==> src/rtl/spi_arbiter.sv <==
// spi_arbiter - shares the single MCU SPI link (one SPIMux, one nMCUSel)
// between several on-cart SPI masters. Requester 0 is the RTC.
//  - round-robin grant, one owner at a time
//  - owner's SPI controls are muxed combinationally onto the SPIMux inputs
//  - a byte in flight is never cut (DRAIN waits for the owner's clock to stop)
//  - nMCUSel is held high for GUARD_CYCLES cycles between owners
// Optional idle-owner watchdog: compile with SPIARB_TIMEOUT_EN defined.
module spi_arbiter #(
    parameter int NUM_REQ        = 3,
    parameter int GUARD_CYCLES   = 4,
    parameter int TIMEOUT_CYCLES = 4096
) (
    input  logic                       SClk,
    input  logic                       nReset,
    input  logic [NUM_REQ-1:0]         Req,
    output logic [NUM_REQ-1:0]         Grant,
    input  logic [NUM_REQ-1:0]         ReqClkRunning,
    input  logic [NUM_REQ-1:0]         ReqClkStretch,
    input  logic [NUM_REQ-1:0]         ReqSPIDo,
    input  logic [NUM_REQ-1:0]         ReqnSel,
    output logic                       SPIClkRunning,
    output logic                       SPIClkStretch,
    output logic                       SPIDo,
    output logic                       nMCUSel,
    output logic                       Busy,
    output logic [$clog2(NUM_REQ)-1:0] Owner,
    output logic                       TimeoutFlag
);

    localparam int OWNER_W = $clog2(NUM_REQ);

    localparam logic [1:0] ST_IDLE  = 2'd0;
    localparam logic [1:0] ST_OWNED = 2'd1;
    localparam logic [1:0] ST_DRAIN = 2'd2;
    localparam logic [1:0] ST_GUARD = 2'd3;

    localparam logic [3:0]         GUARD_LOAD = 4'(GUARD_CYCLES - 1);
    // Pointer starts at the last index so requester 0 wins the first contest.
    localparam logic [OWNER_W-1:0] PTR_INIT   = OWNER_W'(NUM_REQ - 1);

    genvar gi;

    // Reject parameter values the counters and owner encoding cannot hold.
    generate
        if (NUM_REQ < 2 || NUM_REQ > 8 || GUARD_CYCLES < 1 || GUARD_CYCLES > 15 ||
            TIMEOUT_CYCLES < 1) begin : g_param_check
            $error("spi_arbiter: parameter out of range");
        end
    endgenerate

    logic [1:0]         state_reg, state_next;
    logic [OWNER_W-1:0] owner_reg, owner_next;
    logic [OWNER_W-1:0] ptr_reg, ptr_next;
    logic [3:0]         guard_cnt_reg, guard_cnt_next;
    logic [NUM_REQ-1:0] eligible;
    logic [OWNER_W-1:0] pick_idx;
    logic               pick_valid;
    logic               link_owned;
    logic               timeout_fire;
    int                 cand;

`ifdef SPIARB_TIMEOUT_EN
    localparam int            WD_W    = $clog2(TIMEOUT_CYCLES + 1);
    localparam logic [WD_W-1:0] WD_MAX  = WD_W'(TIMEOUT_CYCLES);
    localparam logic [WD_W-1:0] WD_LAST = WD_W'(TIMEOUT_CYCLES - 1);

    logic [WD_W-1:0]    wd_cnt_reg;
    logic               timeout_flag_reg;
    logic [NUM_REQ-1:0] mask_reg, mask_next;

    // Fires on the cycle the idle-owner count would reach the limit.
    assign timeout_fire = (state_reg == ST_OWNED) && Req[owner_reg] &&
                          !ReqClkRunning[owner_reg] && (wd_cnt_reg == WD_LAST);

    // A timed-out requester stays masked until it drops its Req.
    generate
        for (gi = 0; gi < NUM_REQ; gi++) begin : g_mask
            assign mask_next[gi] = (timeout_fire && (owner_reg == OWNER_W'(gi))) ? 1'b1
                                 : (mask_reg[gi] & Req[gi]);
            assign eligible[gi]  = Req[gi] & ~mask_reg[gi];
        end
    endgenerate

    // Watchdog: counts owned cycles with the owner's clock stopped, saturating.
    always_ff @(posedge SClk or negedge nReset) begin
        if (!nReset) begin
            wd_cnt_reg <= '0;
        end else if (state_reg != ST_OWNED || ReqClkRunning[owner_reg]) begin
            wd_cnt_reg <= '0;
        end else if (wd_cnt_reg != WD_MAX) begin
            wd_cnt_reg <= wd_cnt_reg + WD_W'(1);
        end
    end

    // Mask bits and the one-cycle timeout pulse.
    always_ff @(posedge SClk or negedge nReset) begin
        if (!nReset) begin
            mask_reg         <= '0;
            timeout_flag_reg <= 1'b0;
        end else begin
            mask_reg         <= mask_next;
            timeout_flag_reg <= timeout_fire;
        end
    end

    assign TimeoutFlag = timeout_flag_reg;
`else
    assign timeout_fire = 1'b0;
    assign TimeoutFlag  = 1'b0;

    generate
        for (gi = 0; gi < NUM_REQ; gi++) begin : g_elig
            assign eligible[gi] = Req[gi];
        end
    endgenerate
`endif

    // Round-robin pick: first eligible index scanning upward from ptr+1, wrapping.
    always_comb begin
        pick_valid = 1'b0;
        pick_idx   = '0;
        cand       = 0;
        for (int i = 1; i <= NUM_REQ; i++) begin
            cand = int'(ptr_reg) + i;
            if (cand >= NUM_REQ) begin
                cand = cand - NUM_REQ;
            end
            if (!pick_valid && eligible[cand]) begin
                pick_valid = 1'b1;
                pick_idx   = OWNER_W'(cand);
            end
        end
    end

    // Next-state logic for the ownership FSM and guard counter.
    always_comb begin
        state_next     = state_reg;
        owner_next     = owner_reg;
        ptr_next       = ptr_reg;
        guard_cnt_next = guard_cnt_reg;
        case (state_reg)
            ST_IDLE: begin
                if (pick_valid) begin
                    state_next = ST_OWNED;
                    owner_next = pick_idx;
                    ptr_next   = pick_idx;
                end
            end
            ST_OWNED: begin
                if (!Req[owner_reg]) begin
                    if (ReqClkRunning[owner_reg]) begin
                        state_next = ST_DRAIN;
                    end else begin
                        state_next     = ST_GUARD;
                        guard_cnt_next = GUARD_LOAD;
                    end
                end else if (timeout_fire) begin
                    state_next     = ST_GUARD;
                    guard_cnt_next = GUARD_LOAD;
                end
            end
            ST_DRAIN: begin
                // Hold the link until the byte in flight has finished shifting.
                if (!ReqClkRunning[owner_reg]) begin
                    state_next     = ST_GUARD;
                    guard_cnt_next = GUARD_LOAD;
                end
            end
            ST_GUARD: begin
                if (guard_cnt_reg == 4'd0) begin
                    state_next = ST_IDLE;
                end else begin
                    guard_cnt_next = guard_cnt_reg - 4'd1;
                end
            end
            default: begin
                state_next = ST_IDLE;
            end
        endcase
    end

    // FSM, owner, round-robin pointer and guard counter registers.
    always_ff @(posedge SClk or negedge nReset) begin
        if (!nReset) begin
            state_reg     <= ST_IDLE;
            owner_reg     <= '0;
            ptr_reg       <= PTR_INIT;
            guard_cnt_reg <= '0;
        end else begin
            state_reg     <= state_next;
            owner_reg     <= owner_next;
            ptr_reg       <= ptr_next;
            guard_cnt_reg <= guard_cnt_next;
        end
    end

    assign link_owned = (state_reg == ST_OWNED) || (state_reg == ST_DRAIN);
    assign Busy       = (state_reg != ST_IDLE);
    assign Owner      = owner_reg;

    generate
        for (gi = 0; gi < NUM_REQ; gi++) begin : g_grant
            assign Grant[gi] = link_owned && (owner_reg == OWNER_W'(gi));
        end
    endgenerate

    // Link mux: follow the owner while owned/draining, otherwise park the link idle.
    always_comb begin
        SPIClkRunning = 1'b0;
        SPIClkStretch = 1'b0;
        SPIDo         = 1'b1;
        nMCUSel       = 1'b1;
        if (link_owned) begin
            SPIClkRunning = ReqClkRunning[owner_reg];
            SPIClkStretch = ReqClkStretch[owner_reg];
            SPIDo         = ReqSPIDo[owner_reg];
            nMCUSel       = ReqnSel[owner_reg];
        end
    end

endmodule

==> config.mk <==
export PLATFORM = asap7
export DESIGN_NAME = spi_arbiter
export DESIGN_NICKNAME = d
export VERILOG_FILES = /design/src/rtl/spi_arbiter.sv
export SDC_FILE = /design/constraint.sdc
export NUM_CORES = 1
export LEC_CHECK = 0
export BUFFER_PORTS_ARGS = -buffer_cell BUFx4_ASAP7_75t_R
export CELL_PAD_IN_SITES_DETAIL_PLACEMENT = 0
export CELL_PAD_IN_SITES_GLOBAL_PLACEMENT = 1
export CORE_UTILIZATION = 36
export CORNER = BC
export CTS_BUF_LIST = BUFx2_ASAP7_75t_R BUFx4_ASAP7_75t_R BUFx8_ASAP7_75t_R
export DETAILED_ROUTE_END_ITERATION = 10
export PLACE_DENSITY_LB_ADDON = 0.25
export SYNTH_ARGS = -nofsm -noshare
export SYNTH_HDL_FRONTEND = slang
export SYNTH_SLANG_ARGS = --single-unit
==> constraint.sdc <==
# times in ps, capacitances in fF
create_clock -name SClk -period 155 [get_ports SClk]
set_clock_uncertainty 5 [all_clocks]
set_input_delay 23.25 -clock SClk [delete_from_list [all_inputs] [get_ports SClk]]
set_output_delay 23.25 -clock SClk [all_outputs]
set_load 2 [all_outputs]
Yosys cells after proc, flatten, opt, wreduce, memory -nomap -nowiden. Index checks and enable logic that the tools add are counted.

$add $sub $neg: 7. Magnitude comparators: 7. Equal/unequal tests: 10. Muxes and demuxes: 42. Reduce and logical (&&, ||, !) cells: 16.

Operators with widths (count): < comparator 32 x 4 -> 1 bit (second input constant) (3); two-way mux 32 bit (3); two-way mux 1 bit (19); binary-select mux 1 bit (select 2 bit) (8); two-way mux 2 bit (7); two-way mux 4 bit (3); one-hot mux 4 bit (3 select lines) (1); subtractor 3 x 2 -> 4 bit (second input constant) (3); != test 2 bit (second input constant) (5); >= comparator 3 x 2 -> 1 bit (second input constant) (3); one-hot mux 2 bit (4 select lines) (1); adder 2 x 2 -> 3 bit (second input constant) (2); equality test 2 bit (second input constant) (3); logical AND 1 bit (5); equality test 2 x 1 -> 1 bit (second input constant) (2); logical NOT 2 bit (2); logical NOT 4 bit (1); AND reduction 4 bit (1); subtractor 4 x 1 -> 4 bit (second input constant) (1); adder 2 x 1 -> 3 bit (second input constant) (1); < comparator 2 x 3 -> 1 bit (second input constant) (1); AND reduction 3 bit (1); nonzero test 3 bit (1); logical NOT 1 bit (2); 3 further kinds (3).

Register bits after elaboration: 10. Input bits: 17. Output and inout port bits: 11. Word-level logic and storage cells: 86.

Logic depth before layout (Yosys ltp). Gate-level depths: netlist of run 1.

Word-level depth: 15. Depth in mapped cells: 6.

Worst setup path after synthesis of run 1. OpenSTA, ideal clock, no wires.

Kind: register -> register. From: register owner_reg[0], in the netlist Owner[0]. To: register state_reg[0]. Library setup time: 14.7 ps. Data arrival time: 146.7 ps. Required time: 135.3 ps. Setup slack: -11.4 ps. Stages on the path, launching flop included: 6. Buffers on the path: 1. Period minus slack after synthesis: 166.4 ps. Cell sequence: DFFASRHQNx1 -> BUFx6f -> OA211x2 -> OR4x2 -> INVx1 -> OR4x1.

Longest elaborated chain between the ends: 5. Elaborated cells on any way between the ends: 10. Classes of those cells: eq/ne (2); mux (7); reduce/logical (1).

Ends and longest elaborated chain: start, declared (line 52) `logic [OWNER_W-1:0] owner_reg, owner_next;`; start signal, assigned (line 191) `owner_reg <= owner_next;`; binary-select mux 1 bit (select 2 bit) (line 151, 164); two-way mux 1 bit (implied by the code) (line 151, 164); two-way mux 1 bit (line 151) `if (ReqClkRunning[owner_reg]) begin`; two-way mux 2 bit (line 150) `if (!Req[owner_reg]) begin`; one-hot mux 2 bit (4 select lines) (line 141) `case (state_reg)`; end signal, assigned (line 190) `state_reg <= state_next;`; end, declared (line 51) `logic [1:0] state_reg, state_next;`.

Parallel ways exist; a longest one is shown, timed or not. The select of a mux whose other input is x is not followed. A chain may end at the register's enable or synchronous reset.

Final worst setup path of run 1.
From: register owner_reg[0], in the netlist Owner[0]. To: output port SPIClkStretch.

Longest elaborated chain between the ends: 3.

Ends and longest elaborated chain: binary-select mux 1 bit (select 2 bit) (line 215) `SPIClkStretch = ReqClkStretch[owner_reg];`; two-way mux 1 bit (implied by the code) (line 215); two-way mux 1 bit (line 213) `if (link_owned) begin`; end, declared (line 22) `output logic SPIClkStretch,`.

No other way between the ends. The select of a mux whose other input is x is not followed.

==> flow_summary.toml, run 1 <==
[run_status]
outcome = "complete, but fails checks"
violations = "negative setup slack"

[timing]
tightest_slew_ps = 30.0
setup_viol = 16
final.period_utilization_pct = 128
clock.fmax_mhz = 5030
fin_crit_ps = 199
slew-limit-headroom_pct = 90.6
setup_ws_ps = -43.8
finalMaxSlewViolations = 0
hold_viol = 0
whs_ps = 4.00
fin_tns_setup_ps = -376
rsz0062_at_grt = "true"

[critical_path]
cp-end-kind = "primary output"
critPathLaunchType = "flip-flop"
worstPathRequired_ps = 127
path_max_fanout = 6
cp.arrival_ps = 171
path_class = "flip-flop to primary output"

[cells_and_area]
fin_nets = 163
regArea_um2 = 3.41
instances_no_fill = 183
syn2layout_area_growth_pct = 63.4
final_util_pct = 63.5
antenna_cells = 0
drive_above_1_share_pct = 60.0
final_common_cell = "BUFx3"
multi_input_area_um2 = 6.40
largest_reg_flops = 4
final_cell_mix = "BUFx3 (20), BUFx4 (16), DFFASRHQNx1 (9), TIEHIx1 (9), INVx1 (9)"
n_fill_cell = 156
design_area_um2 = 17.6

[logic_synthesis]
yosysTopAreaCell = "DFFASRHQNx1"
ys_ff_latch = 9
yosysSeqAreaShare_pct = 31.7
syn_inst = 86
synth-xor-area-share_pct = 2.98
synth.cell_area_um2 = 10.8
synthAdderAreaFrac_pct = 0
synth-simple-area-share_pct = 23.2
synth_area_leaders = "DFFASRHQNx1 (32%), AND2x2 (6.5%), AO21x1 (4.9%)"
ys_types = 29
synth_comb_area_leader = "compound AO/OA/AOI/OAI gates"
synth_top_area_share_pct = 31.7
synth.avg_cell_area_um2 = 0.125
synth-compound-area-share_pct = 30.9
yosysWarningCount = 1

[floorplanning]
fp.dieW_um = 7.47
die_area_um2 = 55.8
die_y_um = 7.47
ios = 28
rows = 19
initial_core_util_pct = 38.8
coreArea_um2 = 27.7

[cts]
clkSinkCount = 9
cts.clk_slew.worst_paths_ps = 15
cts_root_buf = "BUFx2"
cts_tree = "done"
numCtsBuffers = 3
h-tree-depth = 1
cts_buffer_depth = 2
clk_latency_ps = 29

[global_routing]
grt_usage_pct = 5.51
grt.m4_usage_pct = 1.52
grt_max_degree = 9
grt_pass1_wl_um = 405
grtUsagem3_pct = 11.4
grt_overflow = 0
grt_pass1_vias = 1003
grt.m2_usage_pct = 9.79
top_usage_layer = "M3"

[detailed_routing]
final_antenna_net_count = 0
num_vias = 995
wirelength_um = 243
via_per_inst = 5.44
first_pass_iters = 2
drtIter0Drc = 14
routedWlPerCell_um = 1.33
drc_errors = 0

[placed_design]
hpwl_um = 195
place_ws_ps = -19.0
numPortBuffers = 26
place.gp.congestion = 0.488
placed_area_um2 = 15.8
dp_cells = 170

[power_and_ir_drop]
peakVddDrop_mv = 28.0
p_total_mw = 1.09
p_per_area_mw_per_mm2 = 62200
p_leak_nw = 10.5

[min_path]
hp-class = "primary input to async pin"

[flow_run]
drv_cap = 0
==> repair_timing <==
action	in CTS	in global routing
resized for setup	17	10
setup buffers	6	5
hold buffers	3	0
hold endpoints to repair	9	0
pin swaps	12	8
setup endpoints to repair	18	19
==> power breakdown <==
part	switching, mW	internal (mW)	total, mW
sequential	0.0242	0.130	0.155
clock	0.0340	0.0280	0.0620
combinational	0.359	0.518	0.877
total	0.417	0.676	1.09
==> area by class of cell <==
type | instances | share of cell area (%)
tie cells | 10 | 2.49
flip-flops and latches | 9 | 19.4
multi-input cells | 59 | 36.4
clock buffers | 3 | 1.24
clock inverters | 1 | 0.332
inverters | 10 | 2.74
repair buffers | 53 | 31.1
well taps | 38 | 6.30
==> cells in the mapped netlist (all sizes together) <==
| cell | instances |
|---|---|
| NOR2 | 2 |
| XOR2 | 1 |
| TIEHI | 1 |
| OAI21 | 3 |
| OR4 | 2 |
| OR3 | 3 |
| OA211 | 2 |
| OA22 | 1 |
| AOI21 | 4 |
| AO32 | 2 |
| BUF | 6 |
| TIELO | 1 |
| AO221 | 2 |
| AO22 | 2 |
| OA21 | 5 |
| OR2 | 4 |
| XNOR2 | 1 |
| AOI221 | 1 |
| AO21 | 7 |
| AND3 | 5 |
| INV | 10 |
| AND2 | 8 |
| NAND2 | 4 |
| DFFASRHQN | 9 |
==> metal layers <==
layer | up-vias | routed length (um) | share of wire, %
M7 | - | 0 | 0
M6 | 0 | 0 | 0
M5 | 0 | 28 | 12
M4 | 27 | 16 | 6.6
M3 | 51 | 113 | 47
M2 | 514 | 84 | 35
M1 | 403 | - | -
==> worst paths after layout <==
kind	start	to	slack, ps	cells past startpoint
setup / recovery	Owner[0]$_DFFE_PN0P_	SPIClkStretch	-44	6
hold / removal	nReset	ptr_reg[1]$_DFFE_PN1P_	4	3
setup reg to reg	Owner[0]$_DFFE_PN0P_	guard_cnt_reg[0]$_DFFE_PN0P_	-18	7
hold reg to reg	guard_cnt_reg[3]$_DFFE_PN0P_	guard_cnt_reg[3]$_DFFE_PN0P_	36	1
max in group asynchronous	nReset	state_reg[1]$_DFFE_PN0P_	106	4
min in group SClk	ReqClkRunning[2]	guard_cnt_reg[3]$_DFFE_PN0P_	26	4
==> kinds of logic (layout without fill, tap and decap cells) <==
group / count (synthesis) / count (layout)
compound gates: 29 / 29
xor+xnor: 2 / 2
buf+inv: 16 / 67
flops: 9 / 9
other cells: 2 / 10
simple gates: 28 / 28
==> worst max-delay path, cell delays in order, from the launching register on <==
cell         delay (ps)
DFFASRHQNx1          49
BUFx6f               20
AND2x4               14
AO21x1               15
AO22x1               17
AND2x2               15
BUFx6f               12
Note: power is estimated with default switching activity, not from simulation.
==> inputs of run 2 (changes only) <==
--- a/config.mk
+++ b/config.mk
@@ -13,6 +13,7 @@
 export CTS_BUF_LIST = BUFx2_ASAP7_75t_R BUFx4_ASAP7_75t_R BUFx8_ASAP7_75t_R
 export DETAILED_ROUTE_END_ITERATION = 10
 export PLACE_DENSITY_LB_ADDON = 0.25
+export SKIP_CTS_REPAIR_TIMING = 1
 export SYNTH_ARGS = -nofsm -noshare
 export SYNTH_HDL_FRONTEND = slang
 export SYNTH_SLANG_ARGS = --single-unit
==> run 2 against run 1 <==
Effect of this change: utilization fell by 0.89 points; combinational power fell by 2%; die area did not move; the run still ends with negative setup slack unresolved; maximum frequency barely moved; via count fell by 2.0%; global-route usage fell by 0.24 points; largest cell class unchanged; critical path depth did not move; clock-buffer cell count did not move.
==> flow_summary.toml, run 2 (synthesized netlist as in run 1, its figures left out) <==
[run_status]
outcome = "complete, but fails checks"
violations = "negative setup slack"

[critical_path]
worstRegToRegCells = 7
cp-end-kind = "primary output"
path_class = "flip-flop to primary output"
worstPathRequired_ps = 127
path_max_fanout = 6
timing.rr.start = "Owner[0]$_DFFE_PN0P_"
r2r_end = "guard_cnt_reg[0]$_DFFE_PN0P_"
cp.arrival_ps = 170
critPathLaunchType = "flip-flop"
r2r_slack_ps = -19

[power_and_ir_drop]
p_leak_nw = 10.3
pwr-share-comb_pct = 79.8
peakVddDrop_mv = 29.9
p_per_area_mw_per_mm2 = 61900
power.switching_uw = 413
p_clk_share_pct = 5.8
internal_power_uw = 660
pwr-share-seq_pct = 14.4
sw_frac_of_total_pct = 38.5

[timing]
finalMaxSlewViolations = 0
slew-limit-headroom_pct = 90.2
setup_viol = 16
setup_ws_ps = -43.7
clock.fmax_mhz = 5030
hold_viol = 0
tightest_slew_ps = 31.2
fin_crit_ps = 199
rsz0062_at_grt = "true"
final.period_utilization_pct = 128

[cells_and_area]
drive_above_1_share_pct = 59.4
syn2layout_area_growth_pct = 61.1
fin_nets = 161
design_area_um2 = 17.3
final_cell_mix = "BUFx3 (20), BUFx4 (16), DFFASRHQNx1 (9), TIEHIx1 (9), INVx1 (9)"
antenna_cells = 0
largest_reg_flops = 4
final_common_cell = "BUFx3"
instances_no_fill = 181

[detailed_routing]
via_per_inst = 5.39
wirelength_um = 239
first_pass_iters = 2
drc_errors = 0
final_antenna_net_count = 0
num_vias = 975
drtIter0Drc = 8
routedWlPerCell_um = 1.32

[floorplanning]
fp.dieW_um = 7.47
die_area_um2 = 55.8
die_y_um = 7.47
initial_core_util_pct = 38.8
coreArea_um2 = 27.7
ios = 28
rows = 19

[global_routing]
grt_pass1_wl_um = 387
grt.m4_usage_pct = 1.45
grt_max_degree = 10
grt.m2_usage_pct = 9.79
top_usage_layer = "M3"
grt_usage_pct = 5.27
grtUsagem3_pct = 10.3
grt_overflow = 0
grt_pass1_vias = 949

[cts]
cts_buffer_depth = 2
numCtsBuffers = 3
clkSinkCount = 9
cts_root_buf = "BUFx2"
cts.clk_slew.worst_paths_ps = 15
h-tree-depth = 1
clk_latency_ps = 29
cts_tree = "done"

[placed_design]
place.gp.congestion = 0.488
placed_area_um2 = 15.8
hpwl_um = 195
numPortBuffers = 26
dp_cells = 170

[flow_run]
drv_cap = 0

[min_path]
hp-class = "primary input to async pin"
-- run 2: changes by cell type in the layout (fill, tap and decap cells not counted) --
cell    previous run  this run
BUFx2              6         5
BUFx4f             6         7
BUFx6f             8         6
-- run 2: power groups by stage --
stage	clock network, mW	logic [mW]	registers (mW)
floorplan	0	0.496	0.165
global placement	0	0.755	0.155
detailed placement	0	0.755	0.156
CTS	0.0633	0.758	0.154
global route	0.0678	0.891	0.157
finish	0.0626	0.857	0.155
-- run 2: area by class of cell --
type / instances / area (um^2)
fillers: 153 / 10.4
multi-input cells: 59 / 6.40
repair buffers: 51 / 5.22
flip-flops and latches: 9 / 3.41
well taps: 38 / 1.11
inverters: 10 / 0.481
tie cells: 10 / 0.437
clock buffers: 3 / 0.219
clock inverters: 1 / 0.0583
-- run 2: worst max-delay path by stage --
stage | start | end | slack, ps | depth (start not counted)
4_1_cts | Owner[0]$_DFFE_PN0P_ | SPIClkRunning | -52 | 6
2_1_floorplan | Owner[0]$_DFFE_PN0P_ | guard_cnt_reg[2]$_DFFE_PN0P_ | -11 | 5
5_1_grt | Owner[0]$_DFFE_PN0P_ | SPIClkStretch | -49 | 6
3_5_place_dp | Owner[0]$_DFFE_PN0P_ | guard_cnt_reg[0]$_DFFE_PN0P_ | -19 | 6
6_report | Owner[0]$_DFFE_PN0P_ | SPIClkStretch | -44 | 6
3_3_place_gp | Owner[0]$_DFFE_PN0P_ | SPIClkRunning | -18 | 6
-- run 2: worst max-delay path, stage by stage (launching register included) --
cell         delay (ps)
DFFASRHQNx1          49
BUFx6f               20
AND2x4               13
AO21x1               15
AO22x1               17
AND2x2               15
BUFx6f               12
-- run 2: metrics by stage --
| step | setup WS, ps | hold slack [ps] | util (%) | TNS (ps) | total power [mW] |
|---|---|---|---|---|---|
| 2_1_floorplan | -10.8 | -7.54 | - | -69.7 | 0.661 |
| 3_3_place_gp | -18.2 | 23.9 | 57.2 | -158 | 0.910 |
| 3_5_place_dp | -19.0 | 24.3 | 57.2 | -166 | 0.911 |
| 4_1_cts | -51.7 | -13.8 | 58.2 | -429 | 0.975 |
| 5_1_grt | -49.2 | 13.0 | 62.6 | -439 | 1.12 |
| 6_report | -43.7 | 13.5 | 62.6 | -364 | 1.07 |
-- run 2: metal layers --
| metal | wire length (um) | part of all wire (%) | vias up |
|---|---|---|---|
| M7 | 0 | 0 | - |
| M6 | 0 | 0 | 0 |
| M5 | 30 | 13 | 0 |
| M4 | 14 | 5.9 | 27 |
| M3 | 108 | 45 | 47 |
| M2 | 86 | 36 | 502 |
| M1 | - | - | 399 |
==> inputs of run 3 (changes only) <==
--- a/config.mk
+++ b/config.mk
@@ -8,7 +8,7 @@
 export BUFFER_PORTS_ARGS = -buffer_cell BUFx4_ASAP7_75t_R
 export CELL_PAD_IN_SITES_DETAIL_PLACEMENT = 0
 export CELL_PAD_IN_SITES_GLOBAL_PLACEMENT = 1
-export CORE_UTILIZATION = 36
+export CORE_UTILIZATION = 43
 export CORNER = BC
 export CTS_BUF_LIST = BUFx2_ASAP7_75t_R BUFx4_ASAP7_75t_R BUFx8_ASAP7_75t_R
 export DETAILED_ROUTE_END_ITERATION = 10
==> constraint.sdc (replaced) <==
# times in ps, capacitances in fF
create_clock -name SClk -period 230 [get_ports SClk]
set_clock_uncertainty 5 [all_clocks]
set_input_delay 34.5 -clock SClk [delete_from_list [all_inputs] [get_ports SClk]]
set_output_delay 34.5 -clock SClk [all_outputs]
set_load 2 [all_outputs]
==> run 3 against run 2 <==
Effect of this change: the flow now finishes without violations; die area decreased by 12%; clock-buffer cell count increased by 1; flip-flop and latch count unchanged; via count is 11% lower; register-to-register slack improved by 56 ps; global-route usage grew 0.62 points; sequential power fell by 15%; critical path type unchanged; highest routed layer unchanged.
==> flow_summary.toml, run 3 (synthesized netlist as in run 1, its figures left out) <==
[timing]
finalMaxSlewViolations = 0
fin_tns_setup_ps = 0
hold_viol = 0
clock.fmax_mhz = 4470
fin_crit_ps = 224
slew-limit-headroom_pct = 78.6
setup_ws_ps = 6.44
tightest_slew_ps = 68.6
rsz0062_at_grt = "false"
setup_viol = 0
final.period_utilization_pct = 97.2

[cts]
cts.clk_slew.worst_paths_ps = 13
cts_root_buf = "BUFx2"
h-tree-depth = 1
cts_tree = "done"
clk_latency_ps = 28
numCtsBuffers = 3
clkSinkCount = 9
cts_buffer_depth = 2

[global_routing]
grt_max_degree = 11
grt_usage_pct = 5.89
grt_pass1_vias = 915
grt_pass1_wl_um = 371
grt_overflow = 0

[cells_and_area]
fin_nets = 141
largest_reg_flops = 4
antenna_cells = 0
instances_no_fill = 159
drive_above_1_share_pct = 48.8
final_common_cell = "BUFx4"
syn2layout_area_growth_pct = 38.1
n_fill_cell = 160
design_area_um2 = 14.9
regArea_um2 = 3.41
final_cell_mix = "BUFx4 (26), DFFASRHQNx1 (9), TIEHIx1 (9), INVx1 (9), AND2x2 (8)"
multi_input_area_um2 = 6.14

[power_and_ir_drop]
p_leak_nw = 8.06
sw_frac_of_total_pct = 40.6
power.switching_uw = 236
p_per_area_mw_per_mm2 = 39100
p_clk_share_pct = 7.3
pwr-share-seq_pct = 22.8
peakVddDrop_mv = 14.9
pwr-share-comb_pct = 69.9
internal_power_uw = 346

[floorplanning]
die_area_um2 = 49.0
rows = 18
coreArea_um2 = 24.1
fp.dieW_um = 7.00
initial_core_util_pct = 44.6
ios = 28
die_y_um = 7.00

[critical_path]
path_depth = 5
critPathBufInv = 1
path_max_fanout = 7
cp-end-kind = "primary output"
r2r_slack_ps = 37
timing.rr.start = "Owner[0]$_DFFE_PN0P_"
worstPathRequired_ps = 191
cpMaxStageDelayCell = "DFFASRHQNx1"
worstPathCellList = "AND2x2 > AO21x1 > AO22x1 > AND2x2 > BUFx4"
crit_top_cell = "AND2x2"
path_class = "flip-flop to primary output"
critPathLaunchType = "flip-flop"
r2r_end = "guard_cnt_reg[1]$_DFFE_PN0P_"
cp.arrival_ps = 184
crit_path_max_incr_delay_ps = 58
crit_family = "flip-flops"
worstRegToRegCells = 6

[detailed_routing]
m2_length_um = 77
drtIter0Drc = 6
via_per_inst = 5.47
num_vias = 870
dr_wl_m3_um = 105
final_antenna_net_count = 0
wirelength_um = 218
drc_errors = 0
routedWlPerCell_um = 1.37
routed-wl-m4_um = 17
first_pass_iters = 4

[placed_design]
place.gp.congestion = 0.469
placed_area_um2 = 14.3
place_ws_ps = 32.4
hpwl_um = 184
numPortBuffers = 26
dp_cells = 152

[min_path]
hp-class = "primary input to async pin"

[flow_run]
drv_cap = 0

[run_status]
outcome = "finished clean"
-- run 3: cell type report --
class                           count  share of cell area [%]
Tie cell                           10                    2.94
Multi-Input combinational cell     59                    41.3
Sequential cell                     9                    23.0
Timing Repair Buffer               31                    20.7
Inverter                           10                    3.04
Clock buffer                        4                    1.96
Tap cell                           36                    7.07
-- run 3: layer usage --
metal	vias up	GRT usage, %	part of all wire (%)
M1	359	-	-
M2	438	11.6	35
M3	50	11.6	48
M4	23	2.53	7.8
M5	0	3.27	7.8
M6	0	0	0
M7	-	0	0
-- run 3: per-stage QoR --
step           utilization [%]  total power, mW  hold slack (ps)
2_1_floorplan                -            0.446             3.71
3_3_place_gp              59.3            0.529             35.5
3_5_place_dp              59.3            0.532             35.4
4_1_cts                   60.5            0.575           -0.861
5_1_grt                   61.5            0.605             9.92
6_report                  61.5            0.581             10.8
-- run 3: worst reg2reg max path: stages, from the launching register on --
cell,delay (ps)
DFFASRHQNx1,58
BUFx3,26
NAND2x1,13
OA211x2,22
OA21x2,16
OA22x2,22
AO21x2,16
-- run 3: power by group through the flow --
stage | registers (mW) | clock network (mW) | logic (mW)
finish | 0.132 | 0.0425 | 0.407
global route | 0.135 | 0.0451 | 0.425
CTS | 0.134 | 0.0430 | 0.398
detailed placement | 0.136 | 0 | 0.397
global placement | 0.134 | 0 | 0.395
floorplan | 0.111 | 0 | 0.334
-- run 3: worst max path at each step --
| stage | slack, ps | endpoint | from |
|---|---|---|---|
| CTS | -0.4 | SPIClkRunning | Owner[0]$_DFFE_PN0P_ |
| detailed placement | 32 | SPIClkRunning | Owner[0]$_DFFE_PN0P_ |
| global placement | 34 | SPIClkRunning | Owner[0]$_DFFE_PN0P_ |
| finish | 6 | SPIClkRunning | Owner[0]$_DFFE_PN0P_ |
| global route | 0.8 | SPIClkRunning | Owner[0]$_DFFE_PN0P_ |
| floorplan | 53 | SPIClkStretch | Owner[0]$_DFFE_PN0P_ |
